File: src/rtl/coffee_brew_sequencer.sv
// coffee_brew_sequencer
//   Brew sequencer for the coffee maker. It takes the 1 Hz square wave from
//   clock_divisor, turns each rising edge into a single-cycle second tick, and
//   steps the brew sequence IDLE -> HEAT -> BREW -> DONE. Each timed phase is
//   a down-counter that is loaded on entry and checked for terminal count (1)
//   on every tick.
//
//   Ports
//     clk           in   system clock (100 MHz)
//     rst           in   synchronous active-high reset
//     tick_in       in   1 Hz square wave, already in the clk domain
//     start         in   begin a brew cycle (level, sampled every clk)
//     cancel        in   abort the current cycle (level, beats start/tick)
//     heater_en     out  heater on (HEAT, BREW)
//     pump_en       out  pump on (BREW)
//     busy          out  high in HEAT or BREW
//     done          out  high in DONE
//     phase         out  state code IDLE=0 HEAT=1 BREW=2 DONE=3
//     seconds_left  out  remaining ticks in the current timed phase
//
//   State | meaning
//   ------+----------------------------------------------------------
//   IDLE  | nothing running, waiting for start
//   HEAT  | heater on, counting down HEAT_SECS ticks
//   BREW  | heater and pump on, counting down BREW_SECS ticks
//   DONE  | cycle complete, held until start or cancel

module coffee_brew_sequencer #(
  parameter int HEAT_SECS = 30,
  parameter int BREW_SECS = 45,
  parameter int CNT_W     = 8
) (
  input  logic             clk,
  input  logic             rst,
  input  logic             tick_in,
  input  logic             start,
  input  logic             cancel,
  output logic             heater_en,
  output logic             pump_en,
  output logic             busy,
  output logic             done,
  output logic [1:0]       phase,
  output logic [CNT_W-1:0] seconds_left
);

  localparam longint CNT_MAX = (64'd1 << CNT_W) - 64'd1;

  // Phase lengths must fit the counter and be non-zero; a zero length would
  // need a decrement below 1, which the terminal-count scheme never does.
  if (HEAT_SECS < 1 || longint'(HEAT_SECS) > CNT_MAX) begin : g_bad_heat
    $error("coffee_brew_sequencer: HEAT_SECS out of range 1..2^CNT_W-1");
  end
  if (BREW_SECS < 1 || longint'(BREW_SECS) > CNT_MAX) begin : g_bad_brew
    $error("coffee_brew_sequencer: BREW_SECS out of range 1..2^CNT_W-1");
  end

  localparam logic [CNT_W-1:0] HEAT_LOAD = CNT_W'(HEAT_SECS);
  localparam logic [CNT_W-1:0] BREW_LOAD = CNT_W'(BREW_SECS);
  localparam logic [CNT_W-1:0] CNT_ONE   = CNT_W'(1);

  typedef enum logic [1:0] {
    IDLE = 2'd0,
    HEAT = 2'd1,
    BREW = 2'd2,
    DONE = 2'd3
  } state_t;

  state_t           state_q, state_d;
  logic [CNT_W-1:0] cnt_q, cnt_d;
  logic             d1, d2;
  logic             tick_p;
  logic             cnt_tc;

  // Rising-edge detect on the slow wave; one clk wide per tick_in rise.
  assign tick_p = d1 & ~d2;
  assign cnt_tc = (cnt_q == CNT_ONE);

  always_ff @(posedge clk) begin
    if (rst) begin
      state_q <= IDLE;
      cnt_q   <= '0;
      d1      <= 1'b0;
      d2      <= 1'b0;
    end else begin
      state_q <= state_d;
      cnt_q   <= cnt_d;
      d1      <= tick_in;
      d2      <= d1;
    end
  end

  always_comb begin
    state_d = state_q;
    cnt_d   = cnt_q;
    if (cancel) begin
      state_d = IDLE;
      cnt_d   = '0;
    end else begin
      unique case (state_q)
        IDLE, DONE: begin
          // A tick landing in the start cycle is dropped so the first
          // phase always gets its full HEAT_SECS ticks.
          if (start) begin
            state_d = HEAT;
            cnt_d   = HEAT_LOAD;
          end
        end
        HEAT: begin
          if (tick_p) begin
            if (cnt_tc) begin
              state_d = BREW;
              cnt_d   = BREW_LOAD;
            end else begin
              cnt_d = cnt_q - CNT_ONE;
            end
          end
        end
        BREW: begin
          if (tick_p) begin
            if (cnt_tc) begin
              state_d = DONE;
              cnt_d   = '0;
            end else begin
              cnt_d = cnt_q - CNT_ONE;
            end
          end
        end
        default: begin
          state_d = IDLE;
          cnt_d   = '0;
        end
      endcase
    end
  end

  // Moore decode from registered state and counter only.
  always_comb begin
    heater_en    = 1'b0;
    pump_en      = 1'b0;
    busy         = 1'b0;
    done         = 1'b0;
    seconds_left = '0;
    unique case (state_q)
      HEAT: begin
        heater_en    = 1'b1;
        busy         = 1'b1;
        seconds_left = cnt_q;
      end
      BREW: begin
        heater_en    = 1'b1;
        pump_en      = 1'b1;
        busy         = 1'b1;
        seconds_left = cnt_q;
      end
      DONE: begin
        done = 1'b1;
      end
      default: begin
      end
    endcase
  end

  assign phase = state_q;

endmodule
File: config.mk
export PLATFORM = ihp-sg13g2
export DESIGN_NAME = coffee_brew_sequencer
export DESIGN_NICKNAME = d
export VERILOG_FILES = /design/src/rtl/coffee_brew_sequencer.sv
export SDC_FILE = /design/constraint.sdc
export NUM_CORES = 1
export LEC_CHECK = 0
export BUFFER_PORTS_ARGS = -buffer_cell sg13g2_buf_4
export CAP_MARGIN = 20
export CORE_AREA = 20 20 83 86
export DETAILED_ROUTE_END_ITERATION = 7
export DIE_AREA = 0 0 103 106
export GPL_TIMING_DRIVEN = 0
export SLEW_MARGIN = 20
export SYNTH_ARGS = -nofsm -noshare
export SYNTH_HDL_FRONTEND = slang
export SYNTH_SLANG_ARGS = --single-unit
export TNS_END_PERCENT = 30
File: constraint.sdc
create_clock -name clk -period 1.25 [get_ports clk]
set_input_delay 0.1875 -clock clk [delete_from_list [all_inputs] [get_ports clk]]
set_output_delay 0.1875 -clock clk [all_outputs]
set_load 0.1 [all_outputs]
==> results of run 1 <==
==> synth_stat cells <==
cell type,count
a21oi_1,10
nor4_2,1
inv_4,1
nor2b_1,6
nor3_1,3
nand2b_2,1
tiehi,1
inv_1,1
nand3b_1,1
xnor2_1,4
nor3_2,1
buf_1,2
nor2_1,9
or2_2,1
nand3_1,3
or2_1,4
nand2_1,5
mux2_1,3
dfrbpq_1,12
and2_1,8
nand4_1,1
nor4_1,2
nand2_2,2
==> area by class of cell <==
class | instances | share of cell area (%)
Multi-Input combinational cell | 65 | 37.9
Clock buffer | 4 | 1.97
Buffer | 2 | 0.829
Timing Repair Buffer | 23 | 19.6
Inverter | 2 | 0.933
Sequential cell | 12 | 33.8
Tie cell | 12 | 4.97
==> through the flow <==
stage | worst slack, ns | area [um2] | setup TNS [ns]
after floorplan | -0.151 | 1370 | -2.05
after global placement | 0.0830 | 1630 | 0
after detailed placement | 0.0878 | 1660 | 0
after CTS | 0.0385 | 1700 | 0
after global routing | -0.0101 | 1750 | -0.0250
final | 0.0785 | 1750 | 0
==> repair_timing <==
action	CTS	global route
resized for setup	1	6
pin swaps	1	2
setup buffers	1	1
gates cloned	0	0
endpoints found under the setup margin	8	12
==> registers in the layout, indices dropped and copies added, names as in the netlist <==
register and count:
phase 2, cnt_q 8, d1 1, d2 1
==> worst max-delay path, cell delays in order, from the launching register on <==
cell and delay (ns):
dfrbpq_2 0.23, xnor2_1 0.16, inv_4 0.06, buf_4 0.11, and2_1 0.09, buf_4 0.16
==> kinds of logic (layout without fill, tap and decap cells) <==
logic type	Yosys count	in the layout
AND/OR/NAND/NOR	48	48
flip-flops	12	12
AO/OA/AOI/OAI	10	10
XOR/XNOR	4	4
buffers and inverters	4	31
multiplexers	3	3
other	1	12
==> layout by cell type (no fill, tap or decap), drive strengths merged <==
cell / instances
nand2b: 1
buf: 29
nand3: 3
nor2: 9
nor2b: 6
or2: 5
nand3b: 1
nand2: 7
dfrbpq: 12
a21oi: 10
tiehi: 12
nor4: 3
and2: 8
nor3: 4
mux2: 3
xnor2: 4
nand4: 1
inv: 2
==> path summary, 6_finish.rpt <==
path	start	endpoint	slack, ns
worst max-delay path	phase[1]	seconds_left[2]	0.08
worst min-delay path	rst	d2	0.14
worst max register to register	cnt_q[1]	cnt_q[5]	0.09
worst min register to register	d1	d2	0.28
==> power breakdown <==
| group | total, mW | internal (mW) | switching, mW |
|---|---|---|---|
| Combinational | 0.0956 | 0.0376 | 0.0580 |
| Sequential | 0.538 | 0.530 | 0.00862 |
| Clock | 0.136 | 0.0570 | 0.0785 |
==> per-layer routing <==
layer	global-route usage [%]	routed length (um)	vias up
Metal1	-	-	348
Metal2	9.38	1310	262
Metal3	5.37	1100	4
Metal4	0	20	0
Metal5	0	0	-
==> results.md, run 1 <==
- Worst slew pin tran: 0.206 ns
- Clock buffer depth: 2
- Maximum clock frequency: 854 MHz
- Cell Rows: 16
- Seq cells post-synth: 12
- H-tree level count: 1
- Final nets: approximately 130
- Total Power: ~0.77 mW
- Post-Syn Area per Cell: 15.6 um2
- ANT cells: 0
- Yosys cell types: 23
- Multiplexer share of the synthesized area: ~4.3%
- Clock skew: 0.00374 ns
- Hold Fails Final Rpt: 0
- Max-fanout violation count: 0
- Crit Path Category: flop to output port
- Multi-input gate area: 664 um2
- Total Wirelength: 2.43 mm
- Synth area leader: dfrbpq_1
- Compound-Gate Fraction of Synth Area: 7.09%
- Share of layout cells above drive strength 1: 30.0%
- Vias/cell: around 5.1
- Final ANT Viol Nets: 0
- Reg clk slew, reported paths: 0.07 ns
- Setup violators final: 0
- TritonCTS buffer count: 3
- Placeable Area: 3770 um2
- Worst hold path type: input pin to flop
- Initial DRC count: 18
- Worst vdd ir: about 3.2 mV
- Synth top area share: 46.0%
- Vias in the first global route: 663
- DIE WIDTH: 103 um
- Largest family of logic cells by synthesized area: simple AND/OR/NAND/NOR gates
- Clock Latency Late Sink: 0.17 ns
- Final hold slack: 0.137 ns
- Starting Density: 33.9%
- Final Util: 46.4%
- Initial antenna violation count: 0
- Via count: 614
- CTS tree: done
- CP arrival: 0.98 ns
- Syn Inst Count: 82
- Final Cycle Share: 93.7%
- Congestion Overflow GR: 0
- Power Density: 439 nW/um2
- Finished Layout Cells: between 100 and 150
- Total of max-cap violations: 0
- # IOs: 19
- Port bufs: 18
- Critical Path RT: 1.06 ns
- Worst rel slew slack: 91.8%
- Crit. End Element: output port
- Drt wl/cell: 20.3 um
- DP Wirelength: 1.95 mm
- Worst-path maximum fanout: 8
- Fill cell count: ~230
- Tap cells: 0
- Post-Syn Area: between 1000 and 1500 um2
- DR pass1 iterations: 3
- Tot GR Track Use: between 3 and 4%
- Clock root buffer: buf_2
- DRC: 0
- Placed cells: 114
- Register area: between 500 and 600 um2
- Simple-Gate Fraction of Synth Area: 35.2%
- Leakage: 136 nW
- Yosys warning count: 1
- Slew Limit Fails: 0
- Sequential-to-total area share from yosys stat: 46.0%
- Status: complete, no violations
- Largest net degree at the start of global routing: 9
- CP startpoint kind: flop
- First-pass GRT wire length: 4.16 mm
- Layout area overhead: 36.9%
- Register-to-Register Path Depth: 6
- Placer congestion estimate: 0.488
- Die area: 10900 um2
- Tmin final: 1.17 ns
- Xor/xnor share of the synthesized area: under 10%
- Die height: 106 um
- Hold buffer count at CTS: 0
- # clock sinks: 12
- Area contributors post-synth: dfrbpq_1, a21oi_1, and2_1
- Hold Path Stages: 2
(Power assumes the default switching activity.)
==> run 2: changes to the inputs <==
==> constraint.sdc (replaced) <==
create_clock -name clk -period 1.5 [get_ports clk]
set_input_delay 0.225 -clock clk [delete_from_list [all_inputs] [get_ports clk]]
set_output_delay 0.225 -clock clk [all_outputs]
set_load 0.1 [all_outputs]
==> results.md, run 2 (synthesis results as in run 1) <==
- Status: complete, no violations
- DP Wirelength: ~2.0 mm
- Port bufs: 18
- Final nets: 124
- Cell Rows: 16
- Placed cells: 114
- Maximum clock frequency: 743 MHz
- Leakage: roughly 140 nW
- Vias in the first global route: between 600 and 700
- Congestion Overflow GR: 0
- Largest net degree at the start of global routing: 9
- Multi-input gate area: 657 um2
- Total of max-cap violations: 0
- Register area: 591 um2
- Max FFs per register: 8
- Critical Path RT: 1.27 ns
- Commonest cells after routing, fill and taps aside: buf_4, tiehi, a21oi_1, dfrbpq_1
- Initial antenna violation count: 0
- CP arrival: 1.12 ns
- Post-Place Worst Slack: 0.301 ns
- RSZ-0062 raised after global routing: false
- Crit. End Element: output port
- Hold Fails Final Rpt: 0
- Setup violators final: 0
- Final ANT Viol Nets: 0
- Die area: 10900 um2
- Via count: 612
- # IOs: 19
- Final Cycle Share: 89.8%
- Tmin final: 1.35 ns
- Clock skew: ~0.0065 ns
- Crit Path Category: flop to output port
- Max-fanout violation count: 0
- Worst-path maximum fanout: 8
- Starting Density: 33.9%
- DRC: 0
- Post-CTS Resized: 0
- Initial DRC count: 52
- Power Density: approximately 380 nW/um2
- Finished Layout Cells: 118
- Setup TNS: 0 ns
- Slew Limit Fails: 0
- Layout area overhead: 31.6%
- DP Area: approximately 1600 um2
- First-pass GRT wire length: 4.17 mm
- Tot GR Track Use: 3.56%
- Setup bufs post-CTS: 0
- Clock Latency Late Sink: 0.17 ns
- Drt wl/cell: ~22 um
- # clock sinks: 12
- Hold buffer count at CTS: 0
- Final Util: 44.6%
- Share of layout cells above drive strength 1: 26.3%
- Most common cell after layout, fill and taps aside: buf_4
- ANT cells: 0
- Worst slew pin tran: 0.262 ns
- Cell area after layout: 1680 um2
- Clock root buffer: buf_2
- Worst hold path type: input pin to flop
- Worst vdd ir: 3.07 mV
- TritonCTS buffer count: 3
- Setup ws final: 0.153 ns
- Worst rel slew slack: 89.5%
- H-tree level count: 1
- Reg clk slew, reported paths: 0.07 ns
- CTS tree: done
- Total Power: 0.641 mW
- DIE WIDTH: 103 um
- Tap cells: 0
- CP startpoint kind: flop
- Die height: 106 um
- Final hold slack: 0.167 ns
- Biggest register: cnt_q
- Clock buffer depth: 2
- Placer congestion estimate: 0.485
- Placeable Area: 3770 um2
- Fill cell count: approximately 250
- DR pass1 iterations: 4
- Total Wirelength: 2.55 mm
- Vias/cell: 5.19
==> run 2: cell count changes in the layout (fill, tap and decap cells not counted) <==
| cell | change |
|---|---|
| buf_2 | -2 |
| buf_1 | +2 |
| nor3_2 | -1 |
| buf_8 | -3 |
| nor3_1 | +1 |
| buf_4 | +1 |
==> run 2: final cells by class <==
| cell class | count | share of cell area, % |
|---|---|---|
| timing repair buffer | 21 | 16.8 |
| clock buffer | 4 | 2.05 |
| buffer | 2 | 0.862 |
| inverter | 2 | 0.970 |
| multi-input combinational | 65 | 39.0 |
| sequential | 12 | 35.1 |
| tie | 12 | 5.17 |
==> run 2: path summary, 6_finish.rpt <==
check	startpoint	endpoint	slack [ns]	cells after the start
worst max-delay path	phase[1]	seconds_left[0]	0.15	5
worst min-delay path	rst	d2	0.17	2
worst max register to register	cnt_q[0]	cnt_q[7]	0.25	5
worst min register to register	d1	d2	0.28	1
==> run 2: routing by layer <==
layer   wire, um  share of wire (%)  track usage (%)
Metal2      1450                 57             9.93
Metal3      1090                 43             5.07
Metal4        14               0.55                0
Metal5         0                  0                0
==> run 2: critical path: stages (launching register included) <==
cell	delay, ns
dfrbpq_2	0.23
xnor2_1	0.21
inv_4	0.07
buf_1	0.15
and2_1	0.13
buf_4	0.16
==> run 2: report_power, final <==
| part | switching (mW) | internal, mW | total (mW) |
|---|---|---|---|
| sequential | 0.00752 | 0.441 | 0.449 |
| clock | 0.0685 | 0.0475 | 0.116 |
| combinational | 0.0477 | 0.0285 | 0.0763 |
| total | 0.124 | 0.517 | 0.641 |
==> run 3: changes to the inputs <==
--- a/config.mk
+++ b/config.mk
@@ -8,6 +8,7 @@
 export BUFFER_PORTS_ARGS = -buffer_cell sg13g2_buf_4
 export CAP_MARGIN = 20
 export CORE_AREA = 20 20 83 86
+export CTS_BUF_LIST = sg13g2_buf_8
 export DETAILED_ROUTE_END_ITERATION = 7
 export DIE_AREA = 0 0 103 106
 export GPL_TIMING_DRIVEN = 0
==> results.md, run 3 (synthesis results as in run 1) <==
- R2R Path Start: cnt_q[0]
- TritonCTS buffer count: 3
- Worst slew pin tran: approximately 0.26 ns
- Clock buffer depth: 2
- Initial antenna violation count: 0
- Worst rel slew slack: about 90%
- Via count: 610
- Reg clk slew, reported paths: 0.03 ns
- Final ANT Viol Nets: 0
- Crit Path Category: flop to output port
- Max-fanout violation count: 0
- Maximum clock frequency: 780 MHz
- Tmin final: 1.28 ns
- Leakage: 136 nW
- Worst-path maximum fanout: 8
- DP Area: 1650 um2
- # IOs: 19
- Final Cycle Share: 85.5%
- ANT cells: 0
- CTS tree: done
- Placed cells: 114
- DR pass1 iterations: 4
- Post-CTS Resized: 0
- Layout area overhead: 34.9%
- Biggest register: cnt_q
- Status: complete, no violations
- Clock Latency Late Sink: 0.13 ns
- Power Density: 439 nW/um2
- WL Metal3: 1.09 mm
- Switch share: 17.5%
- H-tree level count: 1
- DP Wirelength: about 2.0 mm
- Register-to-Register Path Depth: 5
- Reg2reg setup slack: 0.28 ns
- Tot GR Track Use: ~3.5%
- Clock root buffer: buf_8
- Hold Path Stages: 2
- CP startpoint kind: flop
- Total Wirelength: 2.50 mm
- Clock skew: 0.000802 ns
- Share of layout cells above drive strength 1: 26.3%
- Setup ws final: approximately 0.22 ns
- Final nets: 124
- Hold Fails Final Rpt: 0
- CP arrival: 1.06 ns
- Psw: 0.132 mW
- Most crowded layer after global routing: Metal2
- Finished Layout Cells: roughly 120
- Placer congestion estimate: 0.485
- Metal2 usage: between 9 and 10%
- CP Launch Point: phase[1]
- Clk network pwr share: between 30% and 40%
- Cell area after layout: roughly 1700 um2
- Final Util: 45.7%
- Reg2Reg Capture Point: cnt_q[7]
- Slew Limit Fails: 0
- Hold buffer count at CTS: 0
- Vias in the first global route: 666
- Congestion Overflow GR: 0
- DIE WIDTH: 103 um
- Post-Place Worst Slack: 0.301 ns
- Total Power: between 0.7 and 0.8 mW
- Max FFs per register: 8
- Setup TNS: 0 ns
- Tap cells: 0
- DRC: 0
- Hold EP: d2
- First-pass GRT wire length: 4.14 mm
- Logic pwr share: 10.0%
- Crit. End Element: output port
- Setup bufs post-CTS: 0
- Final hold slack: 0.226 ns
- DRT Metal2 WL: 1.36 mm
- Setup violators final: 0
- Total of max-cap violations: 0
- Die area: roughly 11000 um2
- Largest net degree at the start of global routing: 9
- Worst hold path type: input pin to flop
- Most common cell after layout, fill and taps aside: buf_4
- Drt wl/cell: ~21 um
- Vias/cell: 5.17
- # clock sinks: 12
- Starting Density: 33.9%
- Metal4 Use GR: 0.0920%
- Metal4 WL: 42 um
- Port bufs: 18
- Die height: 106 um
- Seq pwr share: between 50% and 60%
- Cell Rows: 16
- Internal: about 0.62 mW
- Hold_sp: rst
- Initial DRC count: 51
- Placeable Area: 3770 um2
- Worst vdd ir: 4.76 mV
- RSZ-0062 raised after global routing: false
- Fill cell count: around 250
- Critical Path RT: 1.27 ns
- Metal3 Track Usage GR: 5.04%
- Commonest cells after routing, fill and taps aside: buf_4, tiehi, a21oi_1, dfrbpq_1
run 3: changes by cell type in the layout (fill, tap and decap cells not counted):
cell | before | now
buf_2 | 3 | 0
buf_8 | 0 | 3
inv_1 | 1 | 2
buf_1 | 6 | 5
run 3: power by group through the flow:
stage               combinational (mW)  sequential [mW]  clock [mW]
finish                          0.0760            0.454       0.227
global route                    0.0827            0.454       0.246
CTS                             0.0762            0.454       0.234
detailed placement              0.0760            0.457           0
global placement                0.0725            0.457           0
floorplan                       0.0498            0.459           0
run 3: how the worst max path moves through the flow:
stage | to | slack [ns] | cells past startpoint
final | seconds_left[0] | 0.22 | 5
after CTS | seconds_left[2] | 0.20 | 5
after global routing | seconds_left[5] | 0.14 | 5
after detailed placement | cnt_q[7] | 0.30 | 5
after global placement | cnt_q[7] | 0.31 | 6
after floorplan | cnt_q[7] | 0.07 | 6
run 3: critical path: stages, from the launching register on:
cell and delay, ns:
dfrbpq_2 0.21, xnor2_1 0.21, inv_4 0.07, buf_1 0.16, and2_1 0.13, buf_4 0.16
run 3: area by class of cell:
| cell class | count | area [um2] | share of cell area (%) |
|---|---|---|---|
| inverter | 2 | 16.3 | 0.946 |
| sequential | 12 | 591 | 34.3 |
| timing repair buffer | 21 | 283 | 16.4 |
| tie | 12 | 87.1 | 5.05 |
| clock inverter | 1 | 5.44 | 0.315 |
| multi-input combinational | 65 | 657 | 38.1 |
| buffer | 2 | 14.5 | 0.841 |
| clock buffer | 3 | 70.8 | 4.10 |
run 3: layer usage:
metal / part of all wire [%] / vias to the layer above
Metal1: - / 344
Metal2: 55 / 256
Metal3: 44 / 10
Metal4: 1.7 / 0
Metal5: 0 / -
